### src/rtl/multicycle_ctrl.sv
// multicycle_ctrl
//   Control FSM for a multicycle MIPS datapath with one shared memory port.
//   It decodes opcode/funct and drives the ALU operation plus every datapath
//   enable and mux select. Supported instructions: lw, sw, R-type
//   (add/sub/and/or/slt), beq, addi and j.
//
// Ports
//   clk, rst       clock (rising edge) and asynchronous active-high reset
//   opcode, funct  IR[31:26] and IR[5:0]; expected to be held stable by the IR
//   zero           ALU zero flag, used for beq
//   mem_ready      memory access completes in this cycle
//   alu_control    000 and, 001 or, 010 add, 110 sub, 111 slt
//   alu_src_a      0 = PC, 1 = regA
//   alu_src_b      00 = regB, 01 = 4, 10 = signimm, 11 = signimm<<2
//   pc_src         00 = ALU result, 01 = ALUOut, 10 = jump target
//   iord, ir_write, mem_write, reg_dst, mem_to_reg, reg_write, branch,
//   pc_write       single-bit datapath controls
//   pc_en          pc_write | (branch & zero)
//   illegal        one-cycle pulse on an unknown opcode or funct
//   mem_err        one-cycle pulse when a memory access times out
//   state          current state code, for debug and checkers
//
// Memory handshake: the controller holds its request (iord/mem_write/ir_write
// intent) for as long as it sits in FETCH, MEMRD or MEMWR. A cycle with
// mem_ready=1 in one of those states completes the access and the FSM moves
// on at the next rising edge. mem_ready in any other state is ignored.
// If mem_ready has not been seen by the MEM_TIMEOUT-th cycle of a wait, that
// cycle raises mem_err, suppresses all enables and returns to FETCH (the PC
// was not written, so the same instruction is refetched). mem_ready arriving
// in that very cycle still completes normally.

module multicycle_ctrl #(
  parameter int MEM_TIMEOUT = 255
) (
  input  logic       clk,
  input  logic       rst,
  input  logic [5:0] opcode,
  input  logic [5:0] funct,
  input  logic       zero,
  input  logic       mem_ready,
  output logic [2:0] alu_control,
  output logic       alu_src_a,
  output logic [1:0] alu_src_b,
  output logic [1:0] pc_src,
  output logic       iord,
  output logic       ir_write,
  output logic       mem_write,
  output logic       reg_dst,
  output logic       mem_to_reg,
  output logic       reg_write,
  output logic       branch,
  output logic       pc_write,
  output logic       pc_en,
  output logic       illegal,
  output logic       mem_err,
  output logic [3:0] state
);

  typedef enum logic [3:0] {
    S_RST    = 4'd0,
    S_FETCH  = 4'd1,
    S_DECODE = 4'd2,
    S_MEMADR = 4'd3,
    S_MEMRD  = 4'd4,
    S_MEMWB  = 4'd5,
    S_MEMWR  = 4'd6,
    S_EXEC   = 4'd7,
    S_ALUWB  = 4'd8,
    S_BRANCH = 4'd9,
    S_ADDIEX = 4'd10,
    S_ADDIWB = 4'd11,
    S_JUMP   = 4'd12
  } state_t;

  localparam logic [5:0] OP_RTYPE = 6'b000000;
  localparam logic [5:0] OP_LW    = 6'b100011;
  localparam logic [5:0] OP_SW    = 6'b101011;
  localparam logic [5:0] OP_BEQ   = 6'b000100;
  localparam logic [5:0] OP_ADDI  = 6'b001000;
  localparam logic [5:0] OP_J     = 6'b000010;

  localparam logic [5:0] FN_ADD = 6'b100000;
  localparam logic [5:0] FN_SUB = 6'b100010;
  localparam logic [5:0] FN_AND = 6'b100100;
  localparam logic [5:0] FN_OR  = 6'b100101;
  localparam logic [5:0] FN_SLT = 6'b101010;

  localparam logic [2:0] ALU_AND = 3'b000;
  localparam logic [2:0] ALU_OR  = 3'b001;
  localparam logic [2:0] ALU_ADD = 3'b010;
  localparam logic [2:0] ALU_SUB = 3'b110;
  localparam logic [2:0] ALU_SLT = 3'b111;

  localparam logic [7:0] WAIT_LAST = 8'(MEM_TIMEOUT - 1);

  state_t     cur_state;
  state_t     state_next;
  logic [7:0] wait_cnt;
  logic       wait_state;
  logic       timeout;
  logic       funct_known;

  assign state = cur_state;

  assign wait_state = (cur_state == S_FETCH) || (cur_state == S_MEMRD) ||
                      (cur_state == S_MEMWR);
  assign timeout    = wait_state && !mem_ready && (wait_cnt == WAIT_LAST);

  always_comb begin
    funct_known = 1'b0;
    case (funct)
      FN_ADD, FN_SUB, FN_AND, FN_OR, FN_SLT: funct_known = 1'b1;
      default:                               funct_known = 1'b0;
    endcase
  end

  // State register
  always_ff @(posedge clk or posedge rst) begin
    if (rst) cur_state <= S_RST;
    else     cur_state <= state_next;
  end

  // Wait counter: any state change or a timeout counts as a fresh entry,
  // which also covers the FETCH -> FETCH restart after a timeout.
  always_ff @(posedge clk or posedge rst) begin
    if (rst) begin
      wait_cnt <= 8'd0;
    end else if ((state_next != cur_state) || timeout) begin
      wait_cnt <= 8'd0;
    end else if (wait_state && !mem_ready) begin
      wait_cnt <= wait_cnt + 8'd1;
    end
  end

  // Next state and outputs
  always_comb begin
    state_next  = cur_state;
    alu_control = 3'b000;
    alu_src_a   = 1'b0;
    alu_src_b   = 2'b00;
    pc_src      = 2'b00;
    iord        = 1'b0;
    ir_write    = 1'b0;
    mem_write   = 1'b0;
    reg_dst     = 1'b0;
    mem_to_reg  = 1'b0;
    reg_write   = 1'b0;
    branch      = 1'b0;
    pc_write    = 1'b0;
    illegal     = 1'b0;
    mem_err     = 1'b0;

    case (cur_state)
      S_RST: begin
        state_next = S_FETCH;
      end

      S_FETCH: begin
        iord        = 1'b0;
        alu_src_a   = 1'b0;
        alu_src_b   = 2'b01;
        alu_control = ALU_ADD;
        if (mem_ready) begin
          ir_write   = 1'b1;
          pc_write   = 1'b1;
          pc_src     = 2'b00;
          state_next = S_DECODE;
        end else if (timeout) begin
          mem_err    = 1'b1;
          state_next = S_FETCH;
        end
      end

      S_DECODE: begin
        alu_src_a   = 1'b0;
        alu_src_b   = 2'b11;
        alu_control = ALU_ADD;
        case (opcode)
          OP_LW, OP_SW: state_next = S_MEMADR;
          OP_RTYPE:     state_next = S_EXEC;
          OP_BEQ:       state_next = S_BRANCH;
          OP_ADDI:      state_next = S_ADDIEX;
          OP_J:         state_next = S_JUMP;
          default: begin
            illegal    = 1'b1;
            state_next = S_FETCH;
          end
        endcase
      end

      S_MEMADR: begin
        alu_src_a   = 1'b1;
        alu_src_b   = 2'b10;
        alu_control = ALU_ADD;
        state_next  = (opcode == OP_LW) ? S_MEMRD : S_MEMWR;
      end

      S_MEMRD: begin
        iord = 1'b1;
        if (mem_ready) begin
          state_next = S_MEMWB;
        end else if (timeout) begin
          mem_err    = 1'b1;
          state_next = S_FETCH;
        end
      end

      S_MEMWB: begin
        reg_dst    = 1'b0;
        mem_to_reg = 1'b1;
        reg_write  = 1'b1;
        state_next = S_FETCH;
      end

      S_MEMWR: begin
        iord = 1'b1;
        if (mem_ready) begin
          mem_write  = 1'b1;
          state_next = S_FETCH;
        end else if (timeout) begin
          // Abort: drop the write strobe so the timed-out store has no effect.
          mem_err    = 1'b1;
          state_next = S_FETCH;
        end else begin
          mem_write = 1'b1;
        end
      end

      S_EXEC: begin
        alu_src_a = 1'b1;
        alu_src_b = 2'b00;
        case (funct)
          FN_ADD:  alu_control = ALU_ADD;
          FN_SUB:  alu_control = ALU_SUB;
          FN_AND:  alu_control = ALU_AND;
          FN_OR:   alu_control = ALU_OR;
          FN_SLT:  alu_control = ALU_SLT;
          default: alu_control = ALU_ADD;
        endcase
        state_next = S_ALUWB;
      end

      S_ALUWB: begin
        reg_dst    = 1'b1;
        mem_to_reg = 1'b0;
        reg_write  = funct_known;
        illegal    = !funct_known;
        state_next = S_FETCH;
      end

      S_BRANCH: begin
        alu_src_a   = 1'b1;
        alu_src_b   = 2'b00;
        alu_control = ALU_SUB;
        branch      = 1'b1;
        pc_src      = 2'b01;
        state_next  = S_FETCH;
      end

      S_ADDIEX: begin
        alu_src_a   = 1'b1;
        alu_src_b   = 2'b10;
        alu_control = ALU_ADD;
        state_next  = S_ADDIWB;
      end

      S_ADDIWB: begin
        reg_dst    = 1'b0;
        mem_to_reg = 1'b0;
        reg_write  = 1'b1;
        state_next = S_FETCH;
      end

      S_JUMP: begin
        pc_src     = 2'b10;
        pc_write   = 1'b1;
        state_next = S_FETCH;
      end

      // Codes 13-15 are unreachable; recover to FETCH with outputs idle.
      default: begin
        state_next = S_FETCH;
      end
    endcase
  end

  assign pc_en = pc_write | (branch & zero);

endmodule

### config.mk
export PLATFORM = asap7
export DESIGN_NAME = multicycle_ctrl
export DESIGN_NICKNAME = d
export VERILOG_FILES = /design/src/rtl/multicycle_ctrl.sv
export SDC_FILE = /design/constraint.sdc
export NUM_CORES = 1
export LEC_CHECK = 0
export ABC_AREA = 1
export BUFFER_PORTS_ARGS = -buffer_cell BUFx4_ASAP7_75t_R
export CORE_ASPECT_RATIO = 0.6
export CORE_MARGIN = 1.2
export CORE_UTILIZATION = 54
export CORNER = BC
export CTS_CLUSTER_SIZE = 40
export DETAILED_ROUTE_END_ITERATION = 7
export PLACE_DENSITY = 0.86
export SYNTH_ARGS = -nofsm -noshare
export SYNTH_HDL_FRONTEND = slang
export SYNTH_SLANG_ARGS = --single-unit
export TNS_END_PERCENT = 5
### constraint.sdc
# times in ps, capacitances in fF
create_clock -name clk -period 245 [get_ports clk]
set_input_delay 73.5 -clock clk [delete_from_list [all_inputs] [get_ports clk]]
set_output_delay 73.5 -clock clk [all_outputs]
set_load 2 [all_outputs]
==> results of run 1 <==
==> stage by stage <==
| stage | area, um^2 | std cells | setup slack [ps] | util |
|---|---|---|---|---|
| CTS | 28.8 | 282 | -30.0 | 0.851 |
| global route | 29.3 | 285 | -34.7 | 0.867 |
| global placement | 27.6 | 274 | -20.2 | 0.816 |
| finish | 29.3 | 285 | -28.0 | 0.867 |
| detailed placement | 27.6 | 274 | -20.9 | 0.816 |
| floorplan | 20.6 | 178 | 1.69 | - |
==> per-layer routing <==
metal,track usage,vias up,wire [um]
M4,0.0216,29,68
M5,0.0379,0,27
M6,0,0,0
M2,0.218,953,207
M7,0,-,0
M3,0.169,154,240
M1,-,693,-
==> Yosys cell counts, types with 2 or more instances <==
cell type	n	area (um^2)
INVx1	23	1.01
NAND2x2	2	0.292
AND3x1	4	0.350
AND2x2	9	0.787
NOR2x2	5	0.729
DFFASRHQNx1	12	4.55
INVx2	3	0.175
NAND2x1	19	1.66
AND4x1	2	0.204
AO21x1	10	0.875
INVx4	2	0.175
OAI21x1	8	0.933
BUFx2	2	0.146
NOR2x1	23	2.01
XNOR2x2	2	0.321
NOR3x1	9	1.44
AOI21x1	5	0.583
XOR2x2	3	0.481
AO32x1	2	0.233
NAND3x1	4	0.642
OA21x2	2	0.204
==> worst max-delay path by stage <==
| stage | slack, ps | to | cells after the start | start |
|---|---|---|---|---|
| after detailed placement | -21 | alu_control[1] | 6 | funct[1] |
| after CTS | -30 | alu_control[1] | 8 | state[3] |
| final | -28 | mem_write | 9 | state[2] |
| after global routing | -35 | mem_write | 9 | state[2] |
| after floorplan | 2 | mem_write | 7 | state[2] |
| after global placement | -20 | alu_control[1] | 6 | funct[1] |
==> sequential cells by signal, indices dropped and copies added (netlist names) <==
register	count
state	4
wait_cnt	8
==> cell usage in the layout (no fill, tap or decap), types with 2 or more instances in the layout <==
cell type and instances:
AND2x2 7, XNOR2x2 2, AND4x1 2, BUFx4 35
AND2x4 3, NAND2x1 17, XOR2x2 3, OAI21x1 8
INVx2 4, AO32x1 2, BUFx4f 2, INVx4 2
AO21x1 10, TIEHIx1 12, BUFx3 34, NAND2x2 4
NOR2x2 9, NAND3x1 4, OA21x2 2, BUFx6f 4
NOR3x1 9, BUFx2 3, INVx1 22, AOI21x1 5
AND3x1 3, NOR2x1 19, DFFASRHQNx1 12
==> where the power goes <==
part           leakage, nW  switching, mW  internal [mW]  total [mW]
clock network        0.283         0.0256         0.0347      0.0602
logic                 18.0          0.357          0.278       0.636
registers             1.25         0.0124         0.0721      0.0844
==> critical path, stage by stage (launching register included) <==
cell and delay (ps):
DFFASRHQNx1 52, BUFx6f 19, INVx5 6, NAND2x2 10, NOR2x2 9, OAI21x1 16, NOR2x2 13, INVx4 7
AND3x4 19, BUFx6f 12
==> layout make-up <==
type	instances	area, um^2
clock buffers	4	0.394
repair buffers	75	7.36
well taps	32	0.933
multi-input cells	119	13.9
inverters	31	1.69
fillers	135	4.51
flip-flops and latches	12	4.55
tie cells	12	0.525
==> cell families after synthesis <==
| group | Yosys count | share of synthesized area |
|---|---|---|
| and+or+nand+nor | 83 | 0.447 |
| xor gates and xnor gates | 5 | 0.0399 |
| DFF | 12 | 0.226 |
| AOI/OAI and AO/OA | 31 | 0.174 |
| buffers and inverters | 35 | 0.111 |
| other | 1 | 0.00218 |
==> timing repair <==
action,4_1_cts,5_1_grt
setup buffers,4,3
endpoints found under the setup margin,16,26
pin swaps,5,3
cloned,0,0
gates resized for setup,10,5
==> results.sh, run 1 <==
export IMPL_r2r_slack_ps=8
export IMPL_finalSetupViolations=14
export IMPL_hold_viol_final=0
export IMPL_path_class="flip-flop to primary output"
export IMPL_drive_gt1_frac=0.482
export IMPL_dieArea_um2=73.2
export IMPL_syn_area_um2=20.1
export IMPL_worst_slew_pin_transition_ps=77.3
export IMPL_dr_first_iter_drc_count=34
export IMPL_clock_sinks=12
export IMPL_hpwl_um=431
export IMPL_skew_ps=2.63
export IMPL_ctsHtreeMaxLevel=1
export IMPL_hold_ws_ps=61.4
export IMPL_cts_root_buffer="BUFx2"
export IMPL_worst_slack_ps=-28.0
export IMPL_port_buffer_count=38
export IMPL_cts_tree="done"
export IMPL_end_kind="primary output"
export IMPL_rows=16
export IMPL_leakagePower_nw=19.6
export IMPL_syn_avg_cell_area_um2=0.120
export IMPL_rsz0062_at_grt="yes"
export IMPL_critPathArrivalTime_ps=200
export IMPL_power_total_uw=780
export IMPL_wl_per_cell_um=1.91
export IMPL_violations="negative setup slack"
export IMPL_peakVddDrop_v=0.00790
export IMPL_start_util=0.594
export IMPL_gp_congestion=0.613
export IMPL_chipWidth_um=10.3
export IMPL_grt_first_pass_wirelength_um=846
export IMPL_clockBufferDepth=2
export IMPL_min_path_cells=2
export IMPL_power_density_mw_per_mm2=26600
export IMPL_cts_buffers=3
export IMPL_hold_path_endpoint="wait_cnt[7]"
export IMPL_route_final_wire_length_um=543
export IMPL_ant_nets=0
export IMPL_grt_max_degree=13
export IMPL_cap_violations=0
export IMPL_postSynthCellCount=167
export IMPL_slew_violations=0
export IMPL_final_nets=270
export IMPL_grt_pass1_vias=1701
export IMPL_hp_class="flip-flop to flip-flop"
export IMPL_synth_warnings=1
export IMPL_max_freq_mhz=3660
export IMPL_cts_hold_buf=0
export IMPL_clk_pin_slew_worst_paths_ps=18
export IMPL_io_pins=39
export IMPL_clk_latency_ps=32
export IMPL_synth_seq_cells=12
export IMPL_slew_headroom=0.759
export IMPL_finalSetupTns_ps=-250
export IMPL_avgViaCountPerCell=6.42
export IMPL_r2r_cells=12
export IMPL_critPathLaunchType="flip-flop"
export IMPL_netlist_cell_type_count=37
export IMPL_grt_overflow_total=0
export IMPL_fin_crit_ps=273
export IMPL_worstPathRequired_ps=172
export IMPL_ys_seq_area_frac=0.226
export IMPL_drc=0
export IMPL_syn_to_final_growth_pct=45.8
export IMPL_timing_final_crit_share=1.11
export IMPL_die_h_um=7.13
export IMPL_ys_flop_type="DFFASRHQNx1"
export IMPL_antenna_cells=0
export IMPL_num_vias=1829
export IMPL_status="finished, violations left"
export IMPL_critPathMaxFanout=3
export IMPL_synth_async_sr_flop_share=1.00
export IMPL_timing_rr_start="state[1]"
export IMPL_dr_pass1_iters=3
export IMPL_hold_path_startpoint="wait_cnt[7]"
export IMPL_r2r_end="wait_cnt[5]"
export IMPL_grt_usage=0.0918
export IMPL_core_um2=33.8
(Power assumes the default switching activity.)
==> run 2, diff against run 1 <==
--- a/config.mk
+++ b/config.mk
@@ -7,5 +7,5 @@
 export LEC_CHECK = 0
 export ABC_AREA = 1
-export BUFFER_PORTS_ARGS = -buffer_cell BUFx4_ASAP7_75t_R
+export BUFFER_PORTS_ARGS = -buffer_cell BUFx3_ASAP7_75t_R
 export CORE_ASPECT_RATIO = 0.6
 export CORE_MARGIN = 1.2
==> constraint.sdc (replaced) <==
# times in ps, capacitances in fF
create_clock -name clk -period 245 [get_ports clk]
set_input_delay 12.25 -clock clk [delete_from_list [all_inputs] [get_ports clk]]
set_output_delay 12.25 -clock clk [all_outputs]
set_load 2 [all_outputs]
==> run 2 against run 1 <==
  * The run now ends clean
  * Sequential share of layout area increased by 2.5 points
  * Non-clock buffer count decreased by 31
  * Via count decreased by 8.7%
  * Cell area decreased by 14%
  * Maximum frequency increased by 17%
  * Worst hold slack got worse by 54 ps
  * Global-route usage decreased by 1.6 points
  * Core utilization decreased by 12 points
  * Final cell count decreased by 11%
  * Routed wire length decreased by 19%
  * First-iteration DRC count increased by 8.8%
  * Critical path depth decreased by 1
  * Critical path type unchanged
==> results.sh, run 2 (synthesis gave the netlist of run 1 again) <==
export IMPL_status="complete, no violations"
export IMPL_cts_buffers=3
export IMPL_wl_per_cell_um=1.74
export IMPL_hp_class="input pin to asynchronous set/reset pin"
export IMPL_rows=16
export IMPL_peakVddDrop_v=0.00690
export IMPL_slew_headroom=0.763
export IMPL_critPathLaunchType="flip-flop"
export IMPL_final_nets=239
export IMPL_dr_first_iter_drc_count=37
export IMPL_cap_violations=0
export IMPL_register_area_um2=4.55
export IMPL_rsz0062_at_grt="no"
export IMPL_syn_to_final_growth_pct=25.6
export IMPL_antenna_cells=0
export IMPL_finalSetupViolations=0
export IMPL_wl_m2_um=171
export IMPL_grt_usage=0.0758
export IMPL_clk_pin_slew_worst_paths_ps=17
export IMPL_worst_slew_pin_transition_ps=75.8
export IMPL_end_kind="primary output"
export IMPL_hpwl_um=380
export IMPL_layout_commonest_cell="BUFx3"
export IMPL_largest_register="wait_cnt"
export IMPL_power_density_mw_per_mm2=26500
export IMPL_post_route_util=0.747
export IMPL_route_final_wire_length_um=441
export IMPL_num_vias=1669
export IMPL_routed_top_layer="M5"
export IMPL_ctsHtreeMaxLevel=1
export IMPL_timing_final_crit_share=0.952
export IMPL_cts_tree="done"
export IMPL_clk_latency_ps=31
export IMPL_core_um2=33.8
export IMPL_fin_crit_ps=233
export IMPL_gp_congestion=0.577
export IMPL_drc=0
export IMPL_grt_first_pass_wirelength_um=710
export IMPL_cts_root_buffer="BUFx2"
export IMPL_grt_pass1_vias=1493
export IMPL_dieArea_um2=73.2
export IMPL_clock_sinks=12
export IMPL_die_h_um=7.13
export IMPL_chipWidth_um=10.3
export IMPL_wl_m4_um=71
export IMPL_grt_max_degree=13
export IMPL_multi_input_area_um2=13.3
export IMPL_largest_register_ffs=8
export IMPL_drive_gt1_frac=0.378
export IMPL_path_class="flip-flop to primary output"
export IMPL_start_util=0.594
export IMPL_io_pins=39
export IMPL_mostFrequentLayoutCells="BUFx3, INVx1, NOR2x1"
export IMPL_critPathArrivalTime_ps=221
export IMPL_skew_ps=2.23
export IMPL_max_freq_mhz=4290
export IMPL_clockBufferDepth=2
export IMPL_slew_violations=0
export IMPL_dr_pass1_iters=4
export IMPL_hold_viol_final=0
export IMPL_finalSetupTns_ps=0
export IMPL_worstPathRequired_ps=233
export IMPL_r2r_cells=11
export IMPL_routed_wl_m3_um=171
export IMPL_leakagePower_nw=15.2
export IMPL_port_buffer_count=38
export IMPL_final_fill_count=177
export IMPL_avgViaCountPerCell=6.57
export IMPL_ant_nets=0
export IMPL_grt_overflow_total=0
export IMPL_critPathMaxFanout=7
==> run 2: cell count changes in the layout (fill, tap and decap cells not counted), sizes merged <==
cell,change
BUF,-31
==> run 2: repair_timing <==
action | CTS | global route
endpoints found under the setup margin | 0 | 1
endpoints found under the hold margin | 12 | 0
setup buffers | 0 | 3
hold buffers | 1 | 0
gates resized for setup | 0 | 1
==> run 2: critical path: stages, from the launching register on <==
cell and delay (ps):
DFFASRHQNx1 61, INVx5 14, NAND2x1 24, NOR2x2 13
OAI21x1 17, NOR2x2 14, INVx4 8, AND3x1 20
BUFx3 15
==> run 2: cell type report <==
type,instances,share of cell area
inverters,31,0.0664
multi-input cells,119,0.528
tie cells,12,0.0208
well taps,32,0.0370
clock buffers,4,0.0156
repair buffers,44,0.152
flip-flops and latches,12,0.180
==> run 2: path summary, 6_finish.rpt <==
kind                              from     endpoint  slack (ps)
setup / recovery              state[2]    mem_write          12
hold / removal                     rst  wait_cnt[1]           7
setup reg to reg              state[1]  wait_cnt[0]          13
hold reg to reg            wait_cnt[0]  wait_cnt[0]          62
max in group asynchronous          rst  wait_cnt[2]         224
min in group clk             mem_ready     state[1]          12
==> run 2: metal layers <==
layer  GRT usage  vias up
M6             0        0
M3         0.122      144
M1             -      631
M7             0        -
M2         0.191      859
M5        0.0326        0
M4        0.0254       35
==> run 2: power by group <==
group          internal, mW  switching, mW  total, mW  leakage (nW)
registers            0.0722         0.0271     0.0993          1.25
logic                 0.199          0.310      0.509          13.7
clock network        0.0347         0.0252     0.0599         0.283
total                 0.306          0.362      0.668          15.2
==> run 2: metrics by stage <==
| stage | std cells | total power, mW | hold WS, ps | setup WS (ps) | cell area, um^2 |
|---|---|---|---|---|---|
| after floorplan | 178 | 0.502 | 13.3 | 32.1 | 20.6 |
| after global placement | 246 | 0.587 | 27.9 | 23.9 | 24.5 |
| after detailed placement | 246 | 0.592 | 28.2 | 20.1 | 24.5 |
| after CTS | 251 | 0.652 | 6.42 | 5.77 | 24.9 |
| after global routing | 254 | 0.696 | 7.20 | 1.14 | 25.3 |
| final | 254 | 0.668 | 6.99 | 11.7 | 25.3 |
==> run 3, diff against run 2 <==
--- a/config.mk
+++ b/config.mk
@@ -15,4 +15,5 @@
 export DETAILED_ROUTE_END_ITERATION = 7
 export PLACE_DENSITY = 0.86
+export RECOVER_POWER = 100
 export SYNTH_ARGS = -nofsm -noshare
 export SYNTH_HDL_FRONTEND = slang
==> constraint.sdc (replaced) <==
# times in ps, capacitances in fF
create_clock -name clk -period 245 [get_ports clk]
set_input_delay 49 -clock clk [delete_from_list [all_inputs] [get_ports clk]]
set_output_delay 49 -clock clk [all_outputs]
set_load 2 [all_outputs]
==> run 3 against run 2 <==
  * First-iteration DRC count grew 30%
  * Maximum frequency shrank 6.4%
  * Final cell count grew 5.5%
  * Total power grew 16%
  * Highest routed layer is now M7
  * Clock skew is essentially flat
  * Setup slack lost 16 ps
  * Clock power grew 3%
  * Largest cell class unchanged
  * Count of clock-buffer cells in the layout is the same
  * The flow now finishes with violations (negative setup slack)
==> results.sh, run 3 (synthesis gave the netlist of run 1 again) <==
export IMPL_ant_nets=0
export IMPL_clock_sinks=12
export IMPL_worstPathRequired_ps=196
export IMPL_largest_register="wait_cnt"
export IMPL_routed_top_layer="M7"
export IMPL_critPathLaunchType="flip-flop"
export IMPL_violations="negative setup slack"
export IMPL_finalSetupTns_ps=-8.62
export IMPL_fin_crit_ps=249
export IMPL_post_route_util=0.806
export IMPL_grt_first_pass_wirelength_um=815
export IMPL_ctsHtreeMaxLevel=1
export IMPL_wl_m4_um=76
export IMPL_antenna_cells=0
export IMPL_critPathMaxFanout=5
export IMPL_wl_m2_um=197
export IMPL_start_util=0.594
export IMPL_placed_cells=247
export IMPL_cts_tree="done"
export IMPL_hold_ws_ps=30.2
export IMPL_hp_class="input pin to asynchronous set/reset pin"
export IMPL_status="finished, violations left"
export IMPL_chipWidth_um=10.3
export IMPL_slew_headroom=0.770
export IMPL_grt_overflow_total=0
export IMPL_clk_latency_ps=32
export IMPL_layout_commonest_cell="BUFx3"
export IMPL_clockBufferDepth=2
export IMPL_num_vias=1851
export IMPL_hold_viol_final=0
export IMPL_largest_register_ffs=8
export IMPL_r2r_cells=11
export IMPL_grt_pass1_vias=1626
export IMPL_r2r_slack_ps=13
export IMPL_finalSetupViolations=2
export IMPL_cts_root_buffer="BUFx2"
export IMPL_route_final_wire_length_um=567
export IMPL_power_density_mw_per_mm2=28400
export IMPL_path_class="flip-flop to primary output"
export IMPL_crit_start="state[0]"
export IMPL_final_fill_count=128
export IMPL_mostFrequentLayoutCells="BUFx3, INVx1, NOR2x1"
export IMPL_rows=16
export IMPL_cp_endpoint="mem_write"
export IMPL_cap_violations=0
export IMPL_drc=0
export IMPL_dr_first_iter_drc_count=48
export IMPL_r2r_end="wait_cnt[0]"
export IMPL_hpwl_um=388
export IMPL_avgViaCountPerCell=6.91
export IMPL_clk_pin_slew_worst_paths_ps=18
export IMPL_port_buffer_count=38
export IMPL_slew_violations=0
export IMPL_dieArea_um2=73.2
export IMPL_cts_buffers=3
export IMPL_end_kind="primary output"
export IMPL_critPathArrivalTime_ps=200
export IMPL_worst_slew_pin_transition_ps=73.6
export IMPL_timing_final_crit_share=1.02
export IMPL_final_nets=253
export IMPL_wl_per_cell_um=2.12
export IMPL_timing_rr_start="state[1]"
export IMPL_fin_area_um2=27.3
export IMPL_placed_area_um2=24.6
export IMPL_rsz0062_at_grt="yes"
export IMPL_io_pins=39
export IMPL_core_um2=33.8
export IMPL_cts_hold_buf=0
export IMPL_drive_gt1_frac=0.449
export IMPL_gp_congestion=0.595
export IMPL_peakVddDrop_v=0.00733
export IMPL_max_freq_mhz=4010
export IMPL_die_h_um=7.13
export IMPL_routed_wl_m3_um=263
export IMPL_grt_max_degree=13
export IMPL_fin_cells=268
export IMPL_worst_slack_ps=-4.41
export IMPL_syn_to_final_growth_pct=35.6
export IMPL_skew_ps=2.23
export IMPL_leakagePower_nw=17.5
export IMPL_grt_usage=0.0856
export IMPL_dr_pass1_iters=4
## run 3: cell types whose count changed in the layout (fill, tap and decap cells not counted)
cell | previous run | this run
BUFx6f | 0 | 3
AND2x4 | 1 | 4
BUFx4f | 0 | 1
INVx1 | 23 | 22
NAND2x2 | 3 | 6
BUFx3 | 43 | 52
NAND2x1 | 18 | 15
NOR2x1 | 23 | 19
NOR2x2 | 5 | 9
BUFx2 | 4 | 5
INVx2 | 3 | 4
AND2x2 | 9 | 6
## run 3: power by group
part | total (mW) | switching (mW) | leakage [nW] | internal (mW)
clock network | 0.0615 | 0.0268 | 0.283 | 0.0347
logic | 0.627 | 0.368 | 15.9 | 0.260
registers | 0.0854 | 0.0133 | 1.25 | 0.0720
total | 0.774 | 0.408 | 17.5 | 0.366
## run 3: worst min-delay path by stage
stage	start	to	slack [ps]	depth (start not counted)
floorplan	rst	state[0]	50	1
global placement	wait_cnt[7]	wait_cnt[7]	59	2
detailed placement	wait_cnt[7]	wait_cnt[7]	61	2
CTS	rst	wait_cnt[4]	31	2
global route	rst	wait_cnt[2]	30	2
finish	rst	wait_cnt[3]	30	2
## run 3: repair_timing
action,CTS,global route
resized for setup,8,5
setup buffers,13,4
pin swaps,4,3
hold endpoints to repair,0,0
endpoints found under the setup margin,4,4
## run 3: through the flow
| step | worst slack (ps) | power [mW] |
|---|---|---|
| 3_3_place_gp | 17.4 | 0.600 |
| 6_report | -4.41 | 0.774 |
| 3_5_place_dp | 13.9 | 0.607 |
| 5_1_grt | -10.6 | 0.798 |
| 4_1_cts | 0.0488 | 0.737 |
| 2_1_floorplan | 26.2 | 0.502 |
## run 3: per-layer routing
layer / global-route usage / up-vias
M5: 0.0255 / 2
M3: 0.159 / 175
M2: 0.198 / 980
M7: 0 / -
M6: 0 / 2
M1: - / 660
M4: 0.0335 / 32
## run 3: final cells by class
cell class | count | area, um^2 | area share
inverter | 31 | 1.69 | 0.0620
multi-input combinational | 119 | 13.9 | 0.511
sequential | 12 | 4.55 | 0.167
tie | 12 | 0.525 | 0.0193
clock buffer | 4 | 0.394 | 0.0144
tap | 32 | 0.933 | 0.0342
timing repair buffer | 58 | 5.25 | 0.193
## run 3: worst max-delay path, cell delays in order (launching register included)
cell         delay (ps)
DFFASRHQNx1          44
BUFx6f               18
INVx8                 7
NAND2x2              11
NOR2x2               10
OAI21x1              17
NOR2x2               14
INVx4                 7
AND3x1               21
BUFx3                16
